[src/rtl/step_motor_pkg.sv]
// Shared definitions for the half-step motor sequencer: FSM encoding,
// phase-index width and the 8-entry half-step coil pattern.
package step_motor_pkg;

  localparam int unsigned PH_W = 3;

  localparam logic [1:0] ST_IDLE = 2'd0;
  localparam logic [1:0] ST_RUN  = 2'd1;
  localparam logic [1:0] ST_FIN  = 2'd2;

  // Element [0] is the rightmost entry.
  localparam logic [7:0][3:0] HALF_STEP_TBL = {
    4'b1001, 4'b1000, 4'b1100, 4'b0100,
    4'b0110, 4'b0010, 4'b0011, 4'b0001
  };

endpackage

[src/rtl/step_phase_lut.sv]
// Combinational phase index to coil pattern lookup for the half-step sequence.
module step_phase_lut
  import step_motor_pkg::*;
(
  input  logic [PH_W-1:0] idx_i,
  output logic [3:0]      pat_o
);

  assign pat_o = HALF_STEP_TBL[idx_i];

endmodule

[src/rtl/step_motor_sequencer.sv]
// Command-driven half-step sequencer for a 4-phase unipolar stepper.
// Optional acceleration ramp is enabled by defining STEP_RAMP_EN.
//   state | meaning
//   IDLE  | waiting for a command, coils held or released per hold_en
//   RUN   | stepping, one half-step per effective period
//   FIN   | one-cycle done pulse, then back to IDLE
module step_motor_sequencer
  import step_motor_pkg::*;
#(
  parameter int unsigned CNT_W = 16,
  parameter int unsigned PER_W = 24,
`ifdef STEP_RAMP_EN
  parameter logic [PER_W-1:0] RAMP_START = PER_W'(500000),
  parameter logic [PER_W-1:0] RAMP_DEC   = PER_W'(1000),
`endif
  parameter int unsigned POS_W = 16
) (
  input  logic             saatDarbesi,
  input  logic             rst,
  input  logic             cmd_valid,
  output logic             cmd_ready,
  input  logic             cmd_dir,
  input  logic [CNT_W-1:0] cmd_steps,
  input  logic [PER_W-1:0] cmd_period,
  input  logic             abort,
  input  logic             hold_en,
  output logic [3:0]       motorCikis,
  output logic             busy,
  output logic             done,
  output logic [POS_W-1:0] position
);

  logic [1:0]       state_q, state_d;
  logic [PH_W-1:0]  phase_q, phase_d;
  logic [PER_W-1:0] timer_q, timer_d;
  logic [PER_W-1:0] per_q, per_d;
  logic [CNT_W-1:0] rem_q, rem_d;
  logic [POS_W-1:0] pos_q, pos_d;
  logic             dir_q, dir_d;
  logic [3:0]       motor_q, motor_d;
  logic [3:0]       pat;

  logic [PER_W-1:0] cmd_per_eff;
  logic [PER_W-1:0] start_per;
  logic [PER_W-1:0] next_per;
  logic             accept;
  logic             start_run;
  logic             step_due;

  assign cmd_per_eff = (cmd_period == '0) ? PER_W'(1) : cmd_period;
  assign accept      = cmd_valid && (state_q == ST_IDLE);
  assign start_run   = accept && (cmd_steps != '0);
  // Abort takes priority over a step falling due in the same cycle.
  assign step_due    = (state_q == ST_RUN) && !abort && (timer_q == PER_W'(1));

`ifdef STEP_RAMP_EN
  logic [PER_W-1:0] eff_q, eff_d, eff_dec;

  assign start_per = (RAMP_START > cmd_per_eff) ? RAMP_START : cmd_per_eff;
  assign eff_dec   = (eff_q > RAMP_DEC) ? (eff_q - RAMP_DEC) : '0;
  assign next_per  = (eff_dec > per_q) ? eff_dec : per_q;

  always_comb begin
    eff_d = eff_q;
    if (start_run)     eff_d = start_per;
    else if (step_due) eff_d = next_per;
  end

  always_ff @(posedge saatDarbesi or posedge rst) begin
    if (rst) eff_q <= '0;
    else     eff_q <= eff_d;
  end
`else
  assign start_per = cmd_per_eff;
  assign next_per  = per_q;
`endif

  always_comb begin
    state_d = state_q;
    phase_d = phase_q;
    timer_d = timer_q;
    per_d   = per_q;
    rem_d   = rem_q;
    pos_d   = pos_q;
    dir_d   = dir_q;
    unique case (state_q)
      ST_IDLE: begin
        if (accept) begin
          dir_d = cmd_dir;
          per_d = cmd_per_eff;
          rem_d = cmd_steps;
          if (cmd_steps == '0) begin
            state_d = ST_FIN;
          end else begin
            state_d = ST_RUN;
            timer_d = start_per;
          end
        end
      end
      ST_RUN: begin
        if (abort) begin
          state_d = ST_FIN;
        end else if (step_due) begin
          phase_d = dir_q ? (phase_q - PH_W'(1)) : (phase_q + PH_W'(1));
          pos_d   = dir_q ? (pos_q - POS_W'(1)) : (pos_q + POS_W'(1));
          rem_d   = rem_q - CNT_W'(1);
          timer_d = next_per;
          if (rem_q == CNT_W'(1)) state_d = ST_FIN;
        end else begin
          timer_d = timer_q - PER_W'(1);
        end
      end
      ST_FIN:  state_d = ST_IDLE;
      default: state_d = ST_IDLE;
    endcase
  end

  // One lookup on the next phase serves both the run and idle-hold paths.
  step_phase_lut u_lut (
    .idx_i (phase_d),
    .pat_o (pat)
  );

  always_comb begin
    motor_d = 4'b0000;
    if ((state_q == ST_RUN) || start_run || hold_en) motor_d = pat;
  end

  always_ff @(posedge saatDarbesi or posedge rst) begin
    if (rst) begin
      state_q <= ST_IDLE;
      phase_q <= '0;
      timer_q <= '0;
      per_q   <= '0;
      rem_q   <= '0;
      pos_q   <= '0;
      dir_q   <= 1'b0;
      motor_q <= 4'b0000;
    end else begin
      state_q <= state_d;
      phase_q <= phase_d;
      timer_q <= timer_d;
      per_q   <= per_d;
      rem_q   <= rem_d;
      pos_q   <= pos_d;
      dir_q   <= dir_d;
      motor_q <= motor_d;
    end
  end

  assign motorCikis = motor_q;
  assign cmd_ready  = (state_q == ST_IDLE);
  assign busy       = (state_q == ST_RUN);
  assign done       = (state_q == ST_FIN);
  assign position   = pos_q;

endmodule
[config.mk]
export PLATFORM = ihp-sg13g2
export DESIGN_NAME = step_motor_sequencer
export DESIGN_NICKNAME = d
export VERILOG_FILES = /design/src/rtl/step_motor_pkg.sv /design/src/rtl/step_phase_lut.sv /design/src/rtl/step_motor_sequencer.sv
export SDC_FILE = /design/constraint.sdc
export NUM_CORES = 1
export LEC_CHECK = 0
export BUFFER_PORTS_ARGS = -buffer_cell sg13g2_buf_2
export CORE_MARGIN = 17
export CORE_UTILIZATION = 45
export DETAILED_ROUTE_END_ITERATION = 10
export PLACE_DENSITY = 0.68
export REMOVE_ABC_BUFFERS = 1
export SYNTH_ARGS = -nofsm -noshare
export SYNTH_HDL_FRONTEND = slang
export SYNTH_SLANG_ARGS = --single-unit
[constraint.sdc]
create_clock -name saatDarbesi -period 3.1 [get_ports saatDarbesi]
set_input_delay 0.62 -clock saatDarbesi [delete_from_list [all_inputs] [get_ports saatDarbesi]]
set_output_delay 0.62 -clock saatDarbesi [all_outputs]
set_load 0.005 [all_outputs]
After elaboration in Yosys (flattened, before gate mapping)
Memory sizes are Yosys's and may differ from the RTL's. Index checks and enable logic that the tools add are counted.

Register bits: 90. Memory bits (read-only): 32. Logic and storage cells: 67. Memories kept: 1.

Add/subtract/negate cells: 6. $lt $le $gt $ge: 1. Equality and inequality tests: 10. Mux-type cells: 23. Bitwise logic cells: 1. Reduce and logical (&&, ||, !) cells: 17.

Memory list: (name not given) (depth 8, bits a word 4, rd ports 1, clocked after memory_dff 0, wr ports 0, line step_phase_lut.sv:9) `assign pat_o = HALF_STEP_TBL[idx_i];`.

Operator list (count): 24-bit 2-to-1 mux (5); 16-bit 2-to-1 mux (4); 24-bit case mux with 2 select lines (1); 16-bit case mux with 2 select lines (1); 16-bit by 1-bit subtractor with 16-bit output, second input constant (2); 24-bit by 1-bit == test with 1-bit output, second input constant (1); 24-bit logical NOT (1); 24-bit by 1-bit subtractor with 24-bit output, second input constant (1); 16-bit by 1-bit adder with 16-bit output, second input constant (1); 16-bit by 1-bit == test with 1-bit output, second input constant (1); 16-bit logical NOT (1); 16-bit nonzero test (1); 3-bit 2-to-1 mux (4); 2-bit 2-to-1 mux (5); 4-bit 2-to-1 mux (2); 4-bit AND reduction (2); 3-bit by 2-bit inequality test with 1-bit output, second input constant (2); 3-bit AND reduction (2); 1-bit logical AND (4); 3-bit by 4-bit < comparator with 1-bit output, second input constant (1); 2-bit by 1-bit inequality test with 1-bit output, second input constant (2); 2-bit inequality test, second input constant (2); 2-bit case mux with 2 select lines (1); 3-bit by 1-bit adder with 3-bit output, second input constant (1); 9 further kinds (10).

Longest topological paths before layout
Gate-level depths: netlist of the first run.

Word-level depth: 9. Gate-level depth with buffers: 11.

By module
A second synthesis of the first run with hierarchy kept.

Cell total of the unflattened synthesis: 616. Area total of the unflattened synthesis: 9784.2 µm².

Modules (own cells, without submodules): step_motor_sequencer (instances 1, cells each 609, area each 9715.2 µm²); step_phase_lut (instances 1, cells each 7, area each 68.9 µm²).

Least setup slack after synthesis of the first run
OpenSTA, ideal clock, no wires.

Path type: input to register. Start point: in cmd_steps[9]. End point: reg timer_q[12]. Library setup time: 139 ps. Arrival: 1568 ps. Path slack: 1393 ps. Stages on the path: 7. Path buffers: 3. Path through: nor4_1 > nand4_1 > buf_1 > a21o_1 > buf_1 > buf_1 > a221oi_1.

Word-level cells in the longest chain between the ends: 3.

RTL lines: from (decl) (line step_motor_sequencer.sv:23) `input logic [CNT_W-1:0] cmd_steps,`; 16-bit logical NOT (line step_motor_sequencer.sv:92) `if (cmd_steps == '0) begin`; 2-bit inequality test (no line); 4-bit AND reduction (no line); to (signal assigned) (line step_motor_sequencer.sv:142) `timer_q <= timer_d;`; to (decl) (line step_motor_sequencer.sv:35) `logic [PER_W-1:0] timer_q, timer_d;`.

No other way between the ends. A chain may end at the register's enable or synchronous reset.

Worst setup path after layout of the first run
Start point: reg state_q[0]. End point: reg rem_q[15].

Word-level cells in the longest chain between the ends: 5.

RTL lines: from (decl) (line step_motor_sequencer.sv:33) `logic [1:0] state_q, state_d;`; from (signal assigned) (line step_motor_sequencer.sv:140) `state_q <= state_d;`; 2-bit by 1-bit == test with 1-bit output (line step_motor_sequencer.sv:54, step_motor_sequencer.sv:86); 1-bit logical AND (2 in series) (line step_motor_sequencer.sv:54) `assign step_due = (state_q == ST_RUN) && !abort && (timer_q == PER_W'(1));`; 2-bit by 1-bit inequality test with 1-bit output (no line); 4-bit AND reduction (no line); to (signal assigned) (line step_motor_sequencer.sv:144) `rem_q <= rem_d;`; to (decl) (line step_motor_sequencer.sv:37) `logic [CNT_W-1:0] rem_q, rem_d;`.

Several ways; a longest one is shown, not always the timed one.

==> results of run 1 <==
[power groups by stage]
stage | clock, W | combinational (W) | sequential [W]
5_1_grt | 0.00121 | 0.00126 | 0.00246
3_5_place_dp | 0 | 0.00111 | 0.00243
2_1_floorplan | 0 | 0.000767 | 0.00236
6_report | 0.00115 | 0.00113 | 0.00242
4_1_cts | 0.00116 | 0.00112 | 0.00242
3_3_place_gp | 0 | 0.00108 | 0.00241
[stage by stage]
stage / hold WS, ns / util (%) / total power (W) / cells
finish: 0.2768 / 51.71 / 0.004698 / 755
global placement: 0.2675 / 48.20 / 0.003497 / 732
global route: 0.2960 / 51.71 / 0.004923 / 755
detailed placement: 0.2711 / 48.20 / 0.003540 / 732
floorplan: 0.2626 / - / 0.003131 / 601
CTS: 0.2782 / 51.71 / 0.004697 / 755
[final timing paths]
path                       depth (start not counted)            to  slack (ns)          from
setup / recovery                                   8     rem_q[15]        0.90    state_q[0]
hold / removal                                     1  position[15]        0.28  position[15]
setup reg to reg                                   8     rem_q[15]        0.90    state_q[0]
hold reg to reg                                    1  position[15]        0.28  position[15]
max in group asynchronous                          5   next_per[9]        1.75           rst
min in group asynchronous                          2   position[0]        0.62           rst
[worst max-delay path: stages (launching register included)]
cell      delay, ns
dfrbpq_1       0.27
nand2b_1       0.27
inv_2          0.13
nand4_1        0.24
nor4_2         0.45
buf_1          0.27
buf_1          0.23
o21ai_1        0.10
a22oi_1        0.11
[state kept, by name, summed over array words and instances (netlist names)]
name and flops:
position 16, timer_q 24, rem_q 16, dir_q 1, next_per 24, motorCikis 4, phase_q 3, state_q 2
[layout by cell type (no fill, tap or decap), types with 2 or more instances in the layout]
cell / instances
a21o_1: 17
dfrbpq_1: 90
buf_16: 16
xor2_1: 12
nand3_1: 25
buf_2: 69
o21ai_1: 76
or3_1: 4
xnor2_1: 11
and3_1: 3
nand3b_1: 2
nor4_2: 4
nor2_1: 45
nand2b_1: 17
mux2_1: 27
a221oi_1: 20
nor2b_1: 8
and4_1: 6
nor2_2: 4
a21oi_1: 23
or4_1: 9
buf_1: 62
or2_1: 11
nand2_1: 37
nor3_1: 26
inv_1: 38
nor4_1: 32
a22oi_1: 20
nand4_1: 25
and2_1: 7
a21oi_2: 5
[kinds of logic after synthesis]
logic type                count (synthesis)  synth area share (%)
and+or+nand+nor                         267                 24.76
AOI/OAI and AO/OA                       161                 16.39
buffers and inverters                    96                 8.217
DFF                                      90                 42.66
muxes                                    27                 4.741
xor gates and xnor gates                 23                 3.231
[final cells by class]
type / count / area [µm²] / share of cell area [%]
Multi-Input combinational cell: 478 / 5077 / 44.05
Timing Repair Buffer: 131 / 1076 / 9.336
Inverter: 33 / 181.4 / 1.574
Clock buffer: 17 / 749.3 / 6.502
Clock inverter: 6 / 32.66 / 0.2834
Sequential cell: 90 / 4409 / 38.26
[per-layer routing]
metal	track usage [%]	up-vias	share of wire [%]
Metal5	0	-	0.14
Metal4	0.2850	7	5.0
Metal3	12.97	208	43
Metal2	21.71	2485	52
Metal1	-	2639	-
==> impl_metrics.tcl, run 1 <==
set metrics [dict create \
    status "finished with violations" \
    fin_ws_ns 0.9022 \
    cts_made_buffers 17 \
    track_usage_pct 8.499 \
    share_comb_of_total_power_pct 24.1 \
    die_w_um 185.5 \
    port_buffers 68 \
    antenna_found_initial 0 \
    synth_area_um2 10330 \
    cts_tree "done" \
    crit_fanout 8 \
    fin_crit_ns 2.198 \
    drt-total-wl_um 21510 \
    cts_max_level 4 \
    drv_fanout 1 \
    dieHeight_um 185.5 \
    grt_overflow 0 \
    ctsHoldBuffers 0 \
    postCtsSetupBuffers 0 \
    max-cap-violations 0 \
    drtAntennaViolNets 0 \
    period_share_pct 70.90 \
    yosysTopAreaCellShare_pct 42.66 \
    min_path_type "register to register" \
    violations "fanout limit" \
    max-vdd-ir-drop_mv 4.026 \
    arrival_ns 2.35 \
    fin_skew_ns 0.009129 \
    clockBufferDepth 2 \
    tapCellCount 0 \
    grt_max_degree 17 \
    yosys.area.top_type "dfrbpq_1" \
    startpoint_type "register" \
    crit_type "register to register" \
    tightest_slew_ns 0.4639 \
    synth.most_common_cell "dfrbpq_1" \
    netlist_instances 664 \
    clock_latency_ns 0.30 \
    avgSynthCellArea_um2 15.56 \
    switchingPower_w 0.001294 \
    place_ws_ns 0.8901 \
    fill_cells 1288 \
    end_kind "register" \
    clock_sinks 90 \
    drv_slew 0 \
    path_clk_slew_ns 0.03 \
    synthToLayoutAreaGrowth_pct 11.52 \
    drive_gt1_share_pct 13.51 \
    synth_top_cells_by_count "90 x dfrbpq_1, 76 x o21ai_1, 45 x nor2_1" \
    synthTopCellsByArea "dfrbpq_1 43%, o21ai_1 6.7%, mux2_1 4.7%" \
    clock-root-buffer "buf_8" \
    fmax_ghz 0.4550 \
    fin_nets 797 \
    initialDrtViolationCount 392 \
    die_area_um2 34430 \
    yosysSeqAreaShare_pct 42.66 \
    clkPwrFrac_pct 24.4 \
    route.metal4.wl_um 1086 \
    design_area_um2 11530 \
    wirelength_metal2_um 11140 \
    place_hpwl_um 16600 \
    firstDrtPassIters 6 \
    vias 5339 \
    antenna_cells 0 \
    placed_area_um2 10740 \
    finalSetupViolCount 0 \
    switching_share_pct 27.55 \
    grt_pass1_wl_um 34410 \
    relSlewSlack_pct 81.50 \
    yosys_register_bits 90 \
    start_util_pct 46.37 \
    grt_pass1_vias 5267 \
    wl_per_cell_um 28.49 \
    synth.distinct_cells 36 \
    p_seq_share_pct 51.5 \
    drcViolationCount 0 \
    leakage_nw 729.5 \
    ctsResizeCount 0 \
    fp.coreArea_um2 22290 \
    synth_ff_type "dfrbpq_1" \
    io_pins 69 \
    hold_viol_final 0 \
    ys_warn_count 1 \
    rsz0062_at_grt "false" \
    vias_per_cell 7.072 \
    gp_congestion 0.5040 \
    powerDensity_nw_per_um2 407.6 \
    internal_power_w 0.003403 \
    fin_setup_tns_ns 0 \
    worstPathRequired_ns 3.26 \
    rows 39 \
    metal3WireLength_um 9259 \
]
Power figures use the tool's default switching activity.
==> run 2, diff against run 1 <==
--- a/config.mk
+++ b/config.mk
@@ -5,6 +5,7 @@
 export SDC_FILE = /design/constraint.sdc
 export NUM_CORES = 1
 export LEC_CHECK = 0
+export ABC_AREA = 1
 export BUFFER_PORTS_ARGS = -buffer_cell sg13g2_buf_2
 export CORE_MARGIN = 17
 export CORE_UTILIZATION = 45
==> constraint.sdc (replaced) <==
create_clock -name saatDarbesi -period 2.03 [get_ports saatDarbesi]
set_input_delay 0.406 -clock saatDarbesi [delete_from_list [all_inputs] [get_ports saatDarbesi]]
set_output_delay 0.406 -clock saatDarbesi [all_outputs]
set_load 0.005 [all_outputs]
==> run 2 against run 1 <==
  * The run still ends with fanout limit unresolved
  * Largest power group unchanged
  * Critical endpoint is now position[15]
  * Synthesized area shrank 8.1%
  * Routed wire length decreased by 11%
  * Critical path depth rose by 8
  * Via count is 7.0% lower
  * Register-to-register slack got worse by 0.73 ns
  * Non-clock buffer count fell by 6
  * Count of clock-buffer cells in the layout unchanged
  * Maximum frequency increased by 18%
  * Highest routed layer unchanged
  * Largest cell class is now flip-flops and latches
  * Utilization increased by 3.1 points
  * Die area fell by 6.6%
  * Synthesized cell count is 1.8% higher
==> impl_metrics.tcl, run 2 <==
set metrics [dict create \
    start_util_pct 46.86 \
    synth_top_cells_by_count "101 x o21ai_1, 93 x nand2_1, 90 x dfrbpq_1" \
    yosys.area.top_type "dfrbpq_1" \
    drtAntennaViolNets 0 \
    fin_skew_ns 0.01307 \
    yosys_register_bits 90 \
    final_common_cell "o21ai_1" \
    synthSimpleGateAreaFrac_pct 24.26 \
    track_usage_pct 8.199 \
    min_path_type "register to register" \
    initialDrtViolationCount 331 \
    crit_type "register to register" \
    startpoint_type "register" \
    final_cell_mix "101 x o21ai_1, 95 x inv_1, 93 x nand2_1" \
    die_w_um 179.3 \
    power.total_w 0.007363 \
    synthMuxAreaShare_pct 0.7640 \
    synth-xor-area-share_pct 4.278 \
    finalSetupViolCount 0 \
    holdWs_ns 0.2909 \
    drt-total-wl_um 19110 \
    crit_path_cell_trace "buf_1 > xor2_1 > nand3_1 > nand2_2 > nand3_1 > nand2_2 > nand3_1 > nand2_2 > nand3_1 > nand2_2 > nand3_1 > nand2_2 > nand3_1 > nand3_1 > nand3_1 > nand2_2" \
    end_kind "register" \
    leakage_nw 636.1 \
    gp_congestion 0.5343 \
    clock_sinks 90 \
    antenna_found_initial 0 \
    synth_area_um2 9500 \
    avgSynthCellArea_um2 14.05 \
    cts_made_buffers 17 \
    cts_max_level 4 \
    die_area_um2 32150 \
    yosysTopAreaCellShare_pct 46.41 \
    clock_latency_ns 0.31 \
    fp.coreArea_um2 20270 \
    path_clk_slew_ns 0.03 \
    grt_pass1_wl_um 30740 \
    rows 37 \
    vias 4965 \
    synth.distinct_cells 29 \
    cts_tree "done" \
    cp.buffers_inverters 1 \
    drive_gt1_share_pct 15.31 \
    synth_ff_type "dfrbpq_1" \
    crit_family "simple AND/OR/NAND/NOR gates" \
    synthToLayoutAreaGrowth_pct 16.88 \
    violations "fanout limit" \
    crit_fanout 7 \
    hold_viol_final 0 \
    port_buffers 68 \
    relSlewSlack_pct 82.28 \
    wl_per_cell_um 23.97 \
    ys_warn_count 1 \
    design_area_um2 11100 \
    drcViolationCount 0 \
    firstDrtPassIters 6 \
    antenna_cells 0 \
    place_hpwl_um 15150 \
    dieHeight_um 179.3 \
    max-vdd-ir-drop_mv 9.430 \
    tapCellCount 0 \
    clockBufferDepth 2 \
    max-cap-violations 0 \
    worstPathRequired_ns 2.22 \
    grt_max_degree 17 \
    fill_cells 1147 \
    grt_overflow 0 \
    clock-root-buffer "buf_8" \
    ctsHoldBuffers 0 \
    vias_per_cell 6.230 \
    synth_compound_area_share_pct 16.40 \
    cp_slowest_cell "xor2_1" \
    drv_slew 0 \
    synth_comb_area_leader "simple AND/OR/NAND/NOR gates" \
    fin_crit_ns 1.862 \
    arrival_ns 2.05 \
    status "finished with violations" \
    drv_fanout 1 \
    synth.most_common_cell "o21ai_1" \
    io_pins 69 \
    fmax_ghz 0.5370 \
    fin_setup_tns_ns 0 \
    tightest_slew_ns 0.4443 \
    final_util_pct 54.77 \
    yosysSeqAreaShare_pct 46.41 \
    fin_nets 839 \
    netlist_instances 676 \
    postCtsSetupBuffers 0 \
    synthTopCellsByArea "dfrbpq_1 46%, o21ai_1 9.6%, nand2_1 7.1%" \
    powerDensity_nw_per_um2 663.1 \
    period_share_pct 91.74 \
    crit_top_cell "nand3_1" \
    grt_pass1_vias 5065 \
    placed_area_um2 10320 \
    rsz0062_at_grt "false" \
    worst_path_largest_cell_delay_ns 0.23 \
]
[run 2: cell count changes in the layout (fill, tap and decap cells not counted), moves of 13 or more]
cell	change
a21oi_1	+13
a21o_1	-13
nor4_1	-19
inv_1	+57
a221oi_1	-16
nand2_1	+56
o21ai_1	+25
nand4_1	-13
nor3_1	-18
nand3_1	+17
mux2_1	-23
[run 2: final timing paths]
check | depth (start not counted) | end | slack [ns] | from
max in group asynchronous | 4 | rem_q[13] | 1.02 | rst
worst min-delay path | 2 | next_per[19] | 0.29 | next_per[19]
worst min register to register | 2 | next_per[19] | 0.29 | next_per[19]
min in group asynchronous | 2 | next_per[2] | 0.54 | rst
worst max register to register | 16 | position[15] | 0.17 | dir_q
worst max-delay path | 16 | position[15] | 0.17 | dir_q
[run 2: stage by stage]
step	setup WS (ns)	cells
finish	0.1677	797
global route	0.0007174	797
CTS	0.1426	797
detailed placement	0.1532	774
global placement	0.2483	774
floorplan	-0.6979	649
[run 2: metal layers]
| metal | wire, µm | up-vias | global-route usage (%) |
|---|---|---|---|
| Metal3 | 8554 | 98 | 13.44 |
| Metal5 | 15 | - | 0 |
| Metal2 | 10140 | 2305 | 20.00 |
| Metal1 | - | 2560 | - |
| Metal4 | 398 | 2 | 0.04208 |
[run 2: cell type report]
class	count	area [µm²]	share of cell area [%]
Sequential cell	90	4409	39.71
Clock buffer	17	749.3	6.748
Clock inverter	6	32.66	0.2941
Inverter	93	513.5	4.624
Multi-Input combinational cell	466	4342	39.10
Timing Repair Buffer	125	1058	9.526
[run 2: kinds of logic after synthesis]
| kind of cell | Yosys count |
|---|---|
| and+or+nand+nor | 270 |
| AOI/OAI and AO/OA | 164 |
| buffers and inverters | 120 |
| DFF | 90 |
| xor gates and xnor gates | 28 |
| muxes | 4 |
[run 2: worst register-to-register path, delay by kind of cell (launching register included)]
| kind | cells | stage delay, ns |
|---|---|---|
| AND/OR/NAND/NOR | 14 | 1.15 |
| flip-flops | 1 | 0.21 |
| XOR/XNOR | 1 | 0.23 |
| buffers and inverters | 1 | 0.19 |
[run 2: power by group]
part | internal [W] | switching (W) | total, W
Sequential | 0.00330 | 0.000301 | 0.00360
Combinational | 0.000758 | 0.00127 | 0.00202
Clock | 0.00119 | 0.000554 | 0.00174
Total | 0.00524 | 0.00212 | 0.00736
[run 2: timing repair]
action / 4_1_cts / 5_1_grt
hold endpoints to repair: 0 / 0
resized for setup: 0 / 1
setup endpoints to repair: 0 / 2
==> run 3, diff against run 2 <==
--- a/config.mk
+++ b/config.mk
@@ -10,7 +10,7 @@
 export CORE_MARGIN = 17
 export CORE_UTILIZATION = 45
 export DETAILED_ROUTE_END_ITERATION = 10
-export PLACE_DENSITY = 0.68
+export PLACE_DENSITY = 0.7
 export REMOVE_ABC_BUFFERS = 1
 export SYNTH_ARGS = -nofsm -noshare
 export SYNTH_HDL_FRONTEND = slang
==> run 3 against run 2 <==
  * The run still ends with fanout limit unresolved
  * Final cell count up 0.38%
  * Maximum frequency grew 2.8%
  * First-iteration DRC count fell by 0.30%
  * Count of clock-buffer cells in the layout unchanged
  * Clock skew is 0.0077 ns lower
  * Sequential share of layout area about the same
  * Combinational power about the same
  * Hold slack better by 0.0032 ns
  * Flip-flop and latch count is the same
  * Sequential power is essentially flat
  * Power rose by 0.40%
  * Critical path type unchanged
  * Critical endpoint is now timer_q[23]
  * Largest cell class unchanged
  * Largest power group unchanged
==> impl_metrics.tcl, run 3 (synthesis results as in run 2) <==
set metrics [dict create \
    fill_cells 1173 \
    end_kind "register" \
    track_usage_pct 8.492 \
    gp_congestion 0.5191 \
    crit_path_cell_trace "nor2_2 > nand2_1 > inv_2 > nand2_2 > nor2_2 > nand2_2 > nor2_2 > inv_1 > nor2_2 > inv_2 > nor2_2 > inv_2 > nor2_2 > inv_2 > nor2_2 > nand2_1 > nand2_1 > o21ai_1 > buf_1 > o21ai_1 > nand2b_1" \
    rsz0062_at_grt "false" \
    placed_area_um2 10320 \
    tightest_slew_ns 0.4316 \
    crit_top_cell "nor2_2" \
    clockBufferDepth 2 \
    tapCellCount 0 \
    worst_path_largest_cell_delay_ns 0.20 \
    fin_crit_ns 1.812 \
    initialDrtViolationCount 330 \
    start_util_pct 46.86 \
    clock_sinks 90 \
    crit_type "register to register" \
    cp_slowest_cell "dfrbpq_1" \
    place_hpwl_um 15340 \
    io_pins 69 \
    die_w_um 179.3 \
    arrival_ns 1.98 \
    worstHoldStart "next_per[6]" \
    ff2ff_setup_slack_ns 0.22 \
    crit_fanout 4 \
    hold_viol_final 0 \
    power.total_w 0.007392 \
    cts_made_buffers 17 \
    violations "fanout limit" \
    final_common_cell "o21ai_1" \
    grt_pass1_wl_um 31530 \
    drcViolationCount 0 \
    cts_max_level 4 \
    dieHeight_um 179.3 \
    antenna_found_initial 0 \
    rows 37 \
    rr_startpoint "timer_q[2]" \
    synthToLayoutAreaGrowth_pct 16.98 \
    wl_per_cell_um 24.66 \
    relSlewSlack_pct 82.79 \
    vias 4969 \
    status "finished with violations" \
    ctsHoldBuffers 0 \
    fp.coreArea_um2 20270 \
    finalSetupViolCount 0 \
    final_cell_mix "101 x o21ai_1, 95 x inv_1, 93 x nand2_1" \
    reg2regPathDepth 21 \
    grt_overflow 0 \
    max-cap-violations 0 \
    fin_skew_ns 0.005370 \
    die_area_um2 32150 \
    startpoint_type "register" \
    min_to "next_per[6]" \
    timing.rr.end "timer_q[23]" \
    clock-root-buffer "buf_8" \
    drtAntennaViolNets 0 \
    fin_nets 842 \
    max-vdd-ir-drop_mv 10.40 \
    antenna_cells 0 \
    leakage_nw 628.9 \
    clock_latency_ns 0.30 \
    design_area_um2 11110 \
    drive_gt1_share_pct 15.38 \
    port_buffers 68 \
    grt_max_degree 17 \
    cts_tree "done" \
    fin_setup_tns_ns 0 \
    drv_slew 0 \
    powerDensity_nw_per_um2 665.2 \
    worstPathRequired_ns 2.20 \
    drt-total-wl_um 19730 \
    period_share_pct 89.24 \
    min_path_type "register to register" \
    whs_path_depth 2 \
    path_clk_slew_ns 0.03 \
    firstDrtPassIters 4 \
    vias_per_cell 6.211 \
    fmax_ghz 0.5520 \
    drv_fanout 1 \
    grt_pass1_vias 5022 \
]
## run 3: report_power, final
group	internal, W	switching, W	total (W)
Sequential	0.00330	0.000311	0.00361
Combinational	0.000760	0.00128	0.00204
Clock	0.00119	0.000556	0.00174
## run 3: critical path: cells and delay by family, from the launching register on
kind | cells | cell delay (ns)
and+or+nand+nor | 13 | 0.96
DFF | 1 | 0.20
AOI/OAI and AO/OA | 2 | 0.16
buffers and inverters | 6 | 0.37
## run 3: worst max path at each step
stage                   endpoint    startpoint  slack (ns)  cells past startpoint
floorplan              rem_q[10]    state_q[1]       -0.70                     13
global placement      timer_q[9]  cmd_steps[3]        0.23                     11
detailed placement  position[14]         dir_q        0.18                     17
CTS                 position[14]         dir_q        0.16                     11
global route         timer_q[22]    timer_q[2]       0.002                     21
finish               timer_q[23]    timer_q[2]        0.22                     21
## run 3: area by class of cell
type                       instances  area (µm²)  area share, %
clock buffer                      17       749.3          6.743
clock inverter                     6       32.66         0.2939
inverter                          93       513.5          4.620
multi-input combinational        466        4342          39.07
sequential                        90        4411          39.69
timing repair buffer             128        1065          9.584
## run 3: what timing repair did
action,4_1_cts,5_1_grt
gates resized for setup,0,2
setup endpoints to repair,0,3
setup buffers,0,1
## run 3: routing by layer
metal,part of all wire [%],wire (µm),GRT usage (%),vias up
Metal1,-,-,-,2564
Metal2,53,10450,21.53,2279
Metal3,43,8465,13.21,123
Metal4,3.9,779,0.1403,3
Metal5,0.16,32,0,-
## run 3: stage by stage
stage	hold WS, ns	instances	util [%]	worst slack (ns)
floorplan	0.2679	649	-	-0.6979
global placement	0.2794	776	50.90	0.2340
detailed placement	0.2829	776	50.90	0.1760
CTS	0.2920	799	54.76	0.1564
global route	0.2927	800	54.81	0.002017
finish	0.2941	800	54.81	0.2184
